`config.mk`:
```
export PLATFORM = ihp-sg13g2
export DESIGN_NAME = dff_pipe
export DESIGN_NICKNAME = d
export VERILOG_FILES = /design/src/rtl/dff_pkg.sv /design/src/rtl/dff_pipe_stage.sv /design/src/rtl/dff_pipe.sv
export SDC_FILE = /design/constraint.sdc
export NUM_CORES = 1
export LEC_CHECK = 0
export BUFFER_PORTS_ARGS = -buffer_cell sg13g2_buf_2
export CORE_MARGIN = 35
export CORE_UTILIZATION = 54
export CTS_CLUSTER_DIAMETER = 100
export DETAILED_ROUTE_END_ITERATION = 8
export GPL_ROUTABILITY_DRIVEN = 1
export PLACE_DENSITY = 0.9
export SLEW_MARGIN = 20
export SYNTH_ARGS = -nofsm -noshare
export SYNTH_HDL_FRONTEND = slang
export SYNTH_SLANG_ARGS = --single-unit
```
`constraint.sdc`:
```
create_clock -name clk -period 1.06 [get_ports clk]
set_clock_uncertainty 0.1 [all_clocks]
set_input_delay 0.106 -clock clk [delete_from_list [all_inputs] [get_ports clk]]
set_output_delay 0.106 -clock clk [all_outputs]
set_load 0.005 [all_outputs]
```
`src/rtl/dff_pkg.sv`:
```
// Shared constants and width helper for the dff_pipe register pipeline.
// No logic, no latency.
// No flow control.
package dff_pkg;

   localparam int DEF_WIDTH = 8;
   localparam int DEF_DEPTH = 3;

   // Number of bits needed to hold the values 0..n (same result as $clog2(n+1), minimum 1).
   function automatic int cnt_width(input int n);
      int w;
      w = 1;
      while ((1 << w) <= n) w = w + 1;
      return w;
   endfunction

endpackage

```
`src/rtl/dff_pipe_stage.sv`:
```
// One pipeline slot: a valid bit plus a data register.
// Captures the upstream word on the edge where adv is high; one cycle per stage.
// Holds both registers while adv is low; flush clears only the valid bit.
module dff_pipe_stage #(
   parameter int               WIDTH   = 8,
   parameter logic [WIDTH-1:0] RST_VAL = '0
)(
   input  logic             clk,
   input  logic             rst,
   input  logic             flush,
   input  logic             adv,
   input  logic             up_valid,
   input  logic [WIDTH-1:0] up_data,
   output logic             v,
   output logic [WIDTH-1:0] d
);

   // Valid bit: cleared by flush, otherwise follows upstream whenever the slot advances.
   always_ff @(posedge clk or posedge rst) begin
      if (rst) begin
         v <= 1'b0;
      end else if (flush) begin
         v <= 1'b0;
      end else if (adv) begin
         v <= up_valid;
      end
   end

   // Data only moves when a real word arrives; bubbles leave the old value in place.
   always_ff @(posedge clk or posedge rst) begin
      if (rst) begin
         d <= RST_VAL;
      end else if (!flush && adv && up_valid) begin
         d <= up_data;
      end
   end

endmodule

```
`src/rtl/dff_pipe.sv`:
```
// Flow-controlled register pipeline of DEPTH stages with bubble collapsing and flush.
// Latency DEPTH cycles unstalled (word accepted at edge N is on out_valid after edge N+DEPTH-1), 1 word/clk.
// Combinational ready chain: a stage advances if it is empty or everything downstream advances.
module dff_pipe
   import dff_pkg::*;
#(
   parameter int               WIDTH   = DEF_WIDTH,
   parameter int               DEPTH   = DEF_DEPTH,
   parameter logic [WIDTH-1:0] RST_VAL = '0
)(
   input  logic                        clk,
   input  logic                        rst,
   input  logic                        flush,
   input  logic                        in_valid,
   output logic                        in_ready,
   input  logic [WIDTH-1:0]            in_data,
   output logic                        out_valid,
   input  logic                        out_ready,
   output logic [WIDTH-1:0]            out_data,
   output logic [cnt_width(DEPTH)-1:0] count
);

   localparam int CW = cnt_width(DEPTH);

   logic [DEPTH-1:0] v;
   logic [WIDTH-1:0] d    [DEPTH];
   logic [DEPTH-1:0] adv;
   logic [DEPTH-1:0] up_v;
   logic [WIDTH-1:0] up_d [DEPTH];
   logic             in_xfer;
   logic             out_xfer;

   // Ready chain, flattened: stage i advances unless it and every stage after it are full
   // while the sink stalls. Equivalent to adv[i] = !v[i] || adv[i+1], adv[DEPTH] = out_ready.
   always_comb begin
      logic all_full;
      adv      = '0;
      all_full = 1'b1;
      for (int i = DEPTH - 1; i >= 0; i--) begin
         all_full = all_full & v[i];
         adv[i]   = out_ready | ~all_full;
      end
   end

   for (genvar g = 0; g < DEPTH; g++) begin : g_stage
      if (g == 0) begin : g_head
         assign up_v[g] = in_valid;
         assign up_d[g] = in_data;
      end else begin : g_body
         assign up_v[g] = v[g-1];
         assign up_d[g] = d[g-1];
      end

      dff_pipe_stage #(
         .WIDTH   (WIDTH),
         .RST_VAL (RST_VAL)
      ) u_stage (
         .clk      (clk),
         .rst      (rst),
         .flush    (flush),
         .adv      (adv[g]),
         .up_valid (up_v[g]),
         .up_data  (up_d[g]),
         .v        (v[g]),
         .d        (d[g])
      );
   end

   assign in_ready  = adv[0] && !flush;
   assign out_valid = v[DEPTH-1] && !flush;
   assign out_data  = d[DEPTH-1];
   assign in_xfer   = in_valid && in_ready;
   assign out_xfer  = out_valid && out_ready;

   // Occupancy tracks the valid bits: +1 per accepted word, -1 per delivered word, zero on flush.
   always_ff @(posedge clk or posedge rst) begin
      if (rst) begin
         count <= '0;
      end else if (flush) begin
         count <= '0;
      end else if (in_xfer && !out_xfer) begin
         count <= count + CW'(1);
      end else if (!in_xfer && out_xfer) begin
         count <= count - CW'(1);
      end
   end

endmodule

```
==> summary.md, run 1 <==
| Metric | Value |
|---|---|
| Register area share after synthesis | `62.0%` |
| Dpl ws | `-0.0851 ns` |
| Largest net degree at the start of global routing | `9` |
| Outcome | `finished clean` |
| PD cells | `968 nW/um^2` |
| Die area | `18300 sq um` |
| # port buffers | `24` |
| Routed vias | `834` |
| Wirelength, routed | `4050 um` |
| WP data required | `1.07 ns` |
| Ys Warns | `1` |
| Core box area | `3920 sq um` |
| Most frequent cells in the layout | `buf_2 (35), dfrbpq_1 (29), mux2_1 (16)` |
| Vias per cell | `5.67` |
| Finish-stage setup viols | `0` |
| Arrival time at the worst endpoint | `1.02 ns` |
| Fin nets | `159` |
| Tap cells | `0` |
| Final Util | `71.1%` |
| Max-fanout violation count | `0` |
| FMAX | `982 MHz` |
| Leakage power | `0.0925 uW` |
| Initial Utilization | `58.5%` |
| Fillers | `164` |
| # rows | `16` |
| GRT overflow | `0` |
| Num CTS Buffers | `9` |
| Placement Cell Area | `2490 sq um` |
| Post-synthesis cell count | `98` |
| Area occupied by multi-input gates | `740 sq um` |
| Max VDD drop | `8.40 mV` |
| Global-route wire length before repair | `6040 um` |
| Synthesized area per cell | `23.4 sq um` |
| Top FF cell, synth | `dfrbpq_1` |
| Worst setup margin | `0.0417 ns` |
| Proportion of layout cells with a drive suffix above 1 | `32.0%` |
| Yosys cell types | `25` |
| Clk slew on worst S/H paths | `0.05 ns` |
| Hold Crit Class | `in2async` |
| RSZ-0062 raised after global routing | `true` |
| Die width | `135 um` |
| Final GP Congestion | `0.507` |
| Seq cells post-synth | `29` |
| DRC | `0` |
| Clk sinks | `29` |
| Gr usage total | `3.16%` |
| Sequential Area | `1420 sq um` |
| Most common cell after layout, fill and taps aside | `buf_2` |
| H-tree lvl count | `3` |
| Hold WS | `0.0421 ns` |
| Worst-skew pair later-pin latency | `0.22 ns` |
| Worst-case clock buffer depth | `2` |
| Worst slew margin | `90.5%` |
| Post-route cell area | `2790 sq um` |
| Critical R2R Launch | `g_stage[1].u_stage.v$_DFFE_PP0P_` |
| Area growth from synthesis to layout | `21.6%` |
| Number of max-cap violations | `0` |
| Minimum clock period | `1.02 ns` |
| Reg2Reg Setup Slack | `0.04 ns` |
| Actual slew at the worst max-slew pin | `0.237 ns` |
| ANT cells | `0` |
| Fin crit share | `96.1%` |
| Wire per inst | `27.5 um` |
| DR iter-0 viols | `16` |
| Detailed-router iteration count before antenna repair | `4` |
| CTS tree | `done` |
| Final ANT Viol Nets | `0` |
| Cell area after synthesis | `2290 sq um` |
| Root buf cell | `buf_2` |
| Antenna violations before repair | `0` |
| Num ports | `25` |
| Detail Placement HPWL | `3090 um` |
| Design Power | `2700 uW` |
| Setup CP Type | `reg2reg` |
| Vias in the first global route | `918` |
| Critical Path Start | `g_stage[1].u_stage.v$_DFFE_PP0P_` |
| Final Hold Vio Count | `0` |
| Biggest fanout along the worst timing path | `4` |
| Die H | `135 um` |
| Worst Setup End Kind | `flip-flop` |
| Crit path launch type | `flip-flop` |
| Synth Net Count | `111` |
| Slew Viols, Final | `0` |
[per-stage QoR]
step	std cells	setup TNS [ns]
floorplan	98	0
CTS	146	0
detailed placement	122	-1.03
global placement	122	-0.361
global route	147	-0.0132
finish	147	0
[path summary, 6_finish.rpt]
path | end | depth (start not counted)
worst min-delay path | g_stage[0].u_stage.d[6]$_DFFE_PP0P_ | 2
max in group asynchronous | g_stage[2].u_stage.d[3]$_DFFE_PP0P_ | 3
min in group clk | g_stage[1].u_stage.v$_DFFE_PP0P_ | 4
worst min register to register | g_stage[1].u_stage.v$_DFFE_PP0P_ | 2
worst max-delay path | g_stage[0].u_stage.d[1]$_DFFE_PP0P_ | 4
worst max register to register | g_stage[0].u_stage.d[1]$_DFFE_PP0P_ | 4
[Yosys cell counts, types with 2 or more instances]
| cell type | count | area (sq um) |
|---|---|---|
| inv_1 | 5 | 27.2 |
| nand2b_1 | 2 | 18.1 |
| a21oi_1 | 4 | 36.3 |
| nand2_1 | 4 | 29.0 |
| nand3_1 | 2 | 18.1 |
| dfrbpq_1 | 29 | 1420 |
| nor2_1 | 4 | 29.0 |
| mux2_1 | 16 | 290 |
| buf_1 | 9 | 65.3 |
| mux2_2 | 8 | 160 |
[worst max-delay path, stage by stage, from the launching register on]
cell and delay, ns:
dfrbpq_1 0.21, and2_1 0.13, a21oi_2 0.13, buf_1 0.14, mux2_2 0.19
[per-layer routing]
metal | global-route usage [%] | vias up | share of wire (%) | routed length [um]
Metal5 | 0 | - | 0 | 0
Metal4 | 0.150 | 0 | 1.7 | 67
Metal3 | 5.15 | 8 | 43 | 1730
Metal2 | 7.60 | 378 | 56 | 2250
Metal1 | - | 448 | - | -
[flip-flops by register name (all words and copies together) (netlist names)]
| signal | cells |
|---|---|
| count | 2 |
| g_stage.u_stage.d | 24 |
| g_stage.u_stage.v | 3 |
[cell families (layout without fill, tap and decap cells)]
logic type	after synthesis	after routing	share of synthesized area [%]
buffers and inverters	16	65	5.70
multiplexers	24	24	19.6
flip-flops	29	29	62.0
AND/OR/NAND/NOR	19	19	7.52
AO/OA/AOI/OAI	8	8	3.88
XOR/XNOR	2	2	1.27
[area by class of cell]
| cell class | count | share of cell area, % |
|---|---|---|
| clock buffers | 9 | 2.93 |
| multi-input cells | 53 | 26.6 |
| inverters | 5 | 0.977 |
| clock inverters | 3 | 0.586 |
| repair buffers | 48 | 18.0 |
| flip-flops and latches | 29 | 51.0 |
[what timing repair did]
action / CTS / global route
setup buffers: 2 / 1
endpoints found under the hold margin: 11 / 0
hold buffers: 10 / 0
gates resized for setup: 1 / 1
pin swaps: 1 / 0
endpoints found under the setup margin: 18 / 3
[power by group]
group,switching (uW),internal [uW]
clock,234,174
combinational,126,252
sequential,90.4,1820
total,451,2250
No activity file was read; power rests on OpenSTA's default activity.
==> run 2: changes to the inputs <==
--- a/config.mk
+++ b/config.mk
@@ -7,11 +7,12 @@
 export LEC_CHECK = 0
 export BUFFER_PORTS_ARGS = -buffer_cell sg13g2_buf_2
 export CORE_MARGIN = 35
-export CORE_UTILIZATION = 54
+export CORE_UTILIZATION = 55
+export CTS_BUF_LIST = sg13g2_buf_2 sg13g2_buf_4 sg13g2_buf_8
 export CTS_CLUSTER_DIAMETER = 100
 export DETAILED_ROUTE_END_ITERATION = 8
 export GPL_ROUTABILITY_DRIVEN = 1
-export PLACE_DENSITY = 0.9
+export PLACE_DENSITY = 0.91
 export SLEW_MARGIN = 20
 export SYNTH_ARGS = -nofsm -noshare
 export SYNTH_HDL_FRONTEND = slang
==> run 2 against run 1 <==
  * Cell count shrank 1.4%
  * Via count is 2.4% higher
  * Routed wire length up 8.7%
  * Largest power group unchanged
  * Power increased by 0.49%
  * Register-to-register slack hardly changed
  * Fmax is 0.20% lower
==> summary.md, run 2 (same netlist as run 1, synthesis figures left out) <==
| Metric | Value |
|---|---|
| Slowest cell on the critical path | `dfrbpq_1` |
| Worst-case clock buffer depth | `2` |
| Actual slew at the worst max-slew pin | `0.217 ns` |
| Core box area | `3890 sq um` |
| Final ANT Viol Nets | `0` |
| Crit path launch type | `flip-flop` |
| Tap cells | `0` |
| DRC | `0` |
| Fin nets | `157` |
| Wirelength, routed | `4400 um` |
| WP data required | `1.06 ns` |
| Leakage power | `0.0900 uW` |
| Worst Setup End Kind | `flip-flop` |
| Most frequent cells in the layout | `buf_2 (36), dfrbpq_1 (29), mux2_1 (16)` |
| Root buf cell | `buf_2` |
| Top cell family by delay on the critical path | `flip-flops` |
| Worst r2r path cells | `4` |
| Stages on worst setup path | `4` |
| Worst hold start | `out_ready` |
| Clk slew on worst S/H paths | `0.05 ns` |
| Worst hold endpoint | `g_stage[2].u_stage.v$_DFFE_PP0P_` |
| Minimum clock period | `1.02 ns` |
| Crit-path cells | `and2_1 > a21oi_2 > buf_4 > mux2_2` |
| Critical R2R Launch | `g_stage[1].u_stage.v$_DFFE_PP0P_` |
| CTS tree | `done` |
| Number of flip-flops in the largest register | `24` |
| Area occupied by multi-input gates | `746 sq um` |
| Worst slew margin | `91.4%` |
| ANT cells | `0` |
| # rows | `16` |
| Number of max-cap violations | `0` |
| # port buffers | `24` |
| Max VDD drop | `3.61 mV` |
| Fillers | `165` |
| Register name with the most flops | `g_stage.u_stage.d` |
| Routed vias | `854` |
| Detailed-router iteration count before antenna repair | `4` |
| WHS Path Cells | `3` |
| Largest net degree at the start of global routing | `9` |
| Initial Utilization | `58.9%` |
| Finish-stage setup viols | `0` |
| Worst path bufs/invs | `1` |
| Num CTS Buffers | `9` |
| Proportion of layout cells with a drive suffix above 1 | `34.5%` |
| Design Power | `2710 uW` |
| Setup CP Type | `reg2reg` |
| GRT overflow | `0` |
| Hold Crit Class | `in2reg` |
| Detail Placement HPWL | `3300 um` |
| Die H | `135 um` |
| RSZ-0062 raised after global routing | `false` |
| PD cells | `972 nW/um^2` |
| Fin crit share | `96.3%` |
| Outcome | `finished clean` |
| H-tree lvl count | `3` |
| Wire per inst | `30.3 um` |
| Fin Setup TNS | `0 ns` |
| Arrival time at the worst endpoint | `1.02 ns` |
| Final GP Congestion | `0.503` |
| Worst-skew pair later-pin latency | `0.22 ns` |
| Clk sinks | `29` |
| Final Util | `71.6%` |
| Final Hold Vio Count | `0` |
| Vias in the first global route | `949` |
| Die area | `18100 sq um` |
| Sequential Area | `1420 sq um` |
| Num ports | `25` |
| Antenna violations before repair | `0` |
| Reg2Reg Setup Slack | `0.04 ns` |
| Hold WS | `0.0753 ns` |
| Area growth from synthesis to layout | `21.6%` |
| Slowest stage delay, CP | `0.21 ns` |
| Slew Viols, Final | `0` |
| Top Registers | `g_stage.u_stage.d x24, g_stage.u_stage.v x3, count x2` |
| Most common cell after layout, fill and taps aside | `buf_2` |
| Gr usage total | `3.44%` |
| Global-route wire length before repair | `6610 um` |
| Biggest fanout along the worst timing path | `5` |
| FMAX | `980 MHz` |
| DR iter-0 viols | `36` |
| Max-fanout violation count | `0` |
| Vias per cell | `5.89` |
| Die width | `135 um` |
| Reg2reg end | `g_stage[0].u_stage.d[1]$_DFFE_PP0P_` |
| Critical Path Start | `g_stage[1].u_stage.v$_DFFE_PP0P_` |
[run 2: cell types whose count changed in the layout (fill, tap and decap cells not counted)]
cell	change
buf_1	-4
buf_2	+1
a21oi_2	+1
a21oi_1	-1
buf_4	+1
[run 2: worst max-delay path by stage]
| stage | endpoint |
|---|---|
| 2_1_floorplan | g_stage[1].u_stage.d[0]$_DFFE_PP0P_ |
| 3_3_place_gp | g_stage[1].u_stage.d[2]$_DFFE_PP0P_ |
| 3_5_place_dp | g_stage[1].u_stage.d[4]$_DFFE_PP0P_ |
| 4_1_cts | g_stage[0].u_stage.d[1]$_DFFE_PP0P_ |
| 5_1_grt | in_ready |
| 6_report | g_stage[0].u_stage.d[1]$_DFFE_PP0P_ |
[run 2: layer usage]
| metal | vias to the layer above | routed length, um | global-route usage [%] |
|---|---|---|---|
| Metal5 | - | 0 | 0 |
| Metal2 | 399 | 2410 | 8.81 |
| Metal1 | 445 | - | - |
| Metal4 | 0 | 42 | 0 |
| Metal3 | 10 | 1940 | 5.33 |
[run 2: what timing repair did]
item	CTS	global route
setup buffers	1	0
pin swaps	1	0
hold buffers	10	0
resized for setup	0	4
hold endpoints to repair	11	0
setup endpoints to repair	8	9
[run 2: through the flow]
stage | std cells | area (sq um) | worst slack (ns)
2_1_floorplan | 98 | 2290 | 0.0947
3_3_place_gp | 122 | 2500 | 0.00426
3_5_place_dp | 122 | 2500 | -0.0551
4_1_cts | 145 | 2770 | 0.0237
5_1_grt | 145 | 2790 | 0.000641
6_report | 145 | 2790 | 0.0397
[run 2: area by class of cell]
class	instances	share of cell area, %
sequential	29	51.0
clock inverter	3	0.586
clock buffer	9	2.93
timing repair buffer	46	17.8
multi-input combinational	53	26.8
inverter	5	0.977
[run 2: where the power goes]
part	internal, uW	switching (uW)
Combinational	253	127
Clock	174	242
Sequential	1820	94.1
[run 2: worst reg2reg max path, stage delays in order, from the launching register on]
cell and delay (ns):
dfrbpq_1 0.21, and2_1 0.14, a21oi_2 0.13, buf_4 0.15
mux2_2 0.18
==> run 3: changes to the inputs <==
--- a/config.mk
+++ b/config.mk
@@ -12,6 +12,7 @@
 export CTS_CLUSTER_DIAMETER = 100
 export DETAILED_ROUTE_END_ITERATION = 8
 export GPL_ROUTABILITY_DRIVEN = 1
+export MAX_ROUTING_LAYER = Metal4
 export PLACE_DENSITY = 0.91
 export SLEW_MARGIN = 20
 export SYNTH_ARGS = -nofsm -noshare
==> run 3 against run 2 <==
  * Routed wire length is essentially flat
  * Critical endpoint unchanged
  * Clock power about the same
  * Final area is the same
  * Largest cell class unchanged
  * Critical path type unchanged
==> summary.md, run 3 (same netlist as run 1, synthesis figures left out) <==
| Metric | Value |
|---|---|
| Outcome | `finished clean` |
| GRT overflow | `0` |
| Worst setup margin | `0.0549 ns` |
| Worst slew margin | `91.3%` |
| H-tree lvl count | `3` |
| Top cell family by delay on the critical path | `flip-flops` |
| Final GP Congestion | `0.621` |
| Finish-stage setup viols | `0` |
| Area growth from synthesis to layout | `21.6%` |
| Register name with the most flops | `g_stage.u_stage.d` |
| Hold WS | `0.0741 ns` |
| Fillers | `165` |
| Vias per cell | `5.82` |
| Minimum clock period | `1.01 ns` |
| Max VDD drop | `3.61 mV` |
| Fin Setup TNS | `0 ns` |
| Final Hold Vio Count | `0` |
| Top Registers | `g_stage.u_stage.d x24, g_stage.u_stage.v x3, count x2` |
| Most frequent cells in the layout | `buf_2 (36), dfrbpq_1 (29), mux2_1 (16)` |
| Biggest fanout along the worst timing path | `5` |
| Tap cells | `0` |
| Max-fanout violation count | `0` |
| Antenna violations before repair | `0` |
| Number of flip-flops in the largest register | `24` |
| Gr usage total | `4.79%` |
| WP data required | `1.06 ns` |
| ANT cells | `0` |
| DRC | `0` |
| Proportion of layout cells with a drive suffix above 1 | `34.5%` |
| Root buf cell | `buf_2` |
| CTS tree | `done` |
| Crit-path cells | `and2_1 > a21oi_2 > buf_4 > mux2_2` |
| Slew Viols, Final | `0` |
| Fin crit share | `94.8%` |
| Largest net degree at the start of global routing | `9` |
| # rows | `16` |
| Most common cell after layout, fill and taps aside | `buf_2` |
| Wire per inst | `30.3 um` |
| Die width | `135 um` |
| Core box area | `3890 sq um` |
| Clk slew on worst S/H paths | `0.05 ns` |
| RSZ-0062 raised after global routing | `false` |
| Number of max-cap violations | `0` |
| FMAX | `995 MHz` |
| Wirelength, routed | `4390 um` |
| Dpl ws | `-0.0551 ns` |
| Design Power | `2710 uW` |
| Actual slew at the worst max-slew pin | `0.218 ns` |
| Hold Crit Class | `in2reg` |
| Vias in the first global route | `954` |
| Crit path launch type | `flip-flop` |
| # port buffers | `24` |
| Final ANT Viol Nets | `0` |
| Clk sinks | `29` |
| Worst path bufs/invs | `1` |
| Detail Placement HPWL | `3300 um` |
| Worst-case clock buffer depth | `2` |
| Worst-skew pair later-pin latency | `0.22 ns` |
| Detailed-router iteration count before antenna repair | `4` |
| Die area | `18100 sq um` |
| PD cells | `972 nW/um^2` |
| Global-route wire length before repair | `6640 um` |
| Num CTS Buffers | `9` |
| Num ports | `25` |
| Fin nets | `157` |
| Setup CP Type | `reg2reg` |
| Leakage power | `0.0900 uW` |
| Die H | `135 um` |
| Routed vias | `844` |
| Slowest stage delay, CP | `0.21 ns` |
| DR iter-0 viols | `32` |
| Slowest cell on the critical path | `dfrbpq_1` |
| Initial Utilization | `58.9%` |
| Worst Setup End Kind | `flip-flop` |
| Arrival time at the worst endpoint | `1.01 ns` |
[run 3: worst paths after layout]
check                      cells after the start                                 from  slack [ns]                                  end
setup / recovery                               4     g_stage[1].u_stage.v$_DFFE_PP0P_        0.05  g_stage[0].u_stage.d[1]$_DFFE_PP0P_
hold / removal                                 3                            out_ready        0.07     g_stage[2].u_stage.v$_DFFE_PP0P_
setup reg to reg                               4     g_stage[1].u_stage.v$_DFFE_PP0P_        0.05  g_stage[0].u_stage.d[1]$_DFFE_PP0P_
hold reg to reg                                1  g_stage[1].u_stage.d[0]$_DFFE_PP0P_        0.22  g_stage[2].u_stage.d[0]$_DFFE_PP0P_
max in group asynchronous                      3                                  rst        0.45  g_stage[2].u_stage.d[2]$_DFFE_PP0P_
min in group asynchronous                      2                                  rst        0.12  g_stage[1].u_stage.d[5]$_DFFE_PP0P_
[run 3: area by class of cell]
class	count	area, sq um	share of cell area (%)
multi-input cells	53	746	26.8
flip-flops and latches	29	1420	51.0
repair buffers	46	495	17.8
clock buffers	9	81.6	2.93
clock inverters	3	16.3	0.586
inverters	5	27.2	0.977
[run 3: per-stage QoR]
stage | cells | area (sq um) | utilization [%]
after floorplan | 98 | 2290 | -
after global placement | 122 | 2500 | 64.2
after detailed placement | 122 | 2500 | 64.2
after CTS | 145 | 2770 | 71.3
after global routing | 145 | 2790 | 71.6
final | 145 | 2790 | 71.6
[run 3: metal layers]
metal   wire length [um]  vias up  track usage, %
Metal3              1910        8            5.31
Metal5                 0        -               -
Metal4                36        0               0
Metal2              2450      393            8.91
Metal1                 -      443               -
[run 3: worst min-delay path: stages]
cell	delay, ns
buf_2	0.08
nand2b_1	0.09
a21oi_1	0.07
[run 3: repair_timing]
action | CTS | global route
setup endpoints to repair | 8 | 9
hold buffers | 10 | 0
setup buffers | 1 | 0
hold endpoints to repair | 11 | 0
pin swaps | 1 | 0
gates resized for setup | 0 | 4
[run 3: report_power, final]
group,internal [uW],switching [uW]
Clock,174,241
Combinational,253,127
Sequential,1820,94.0
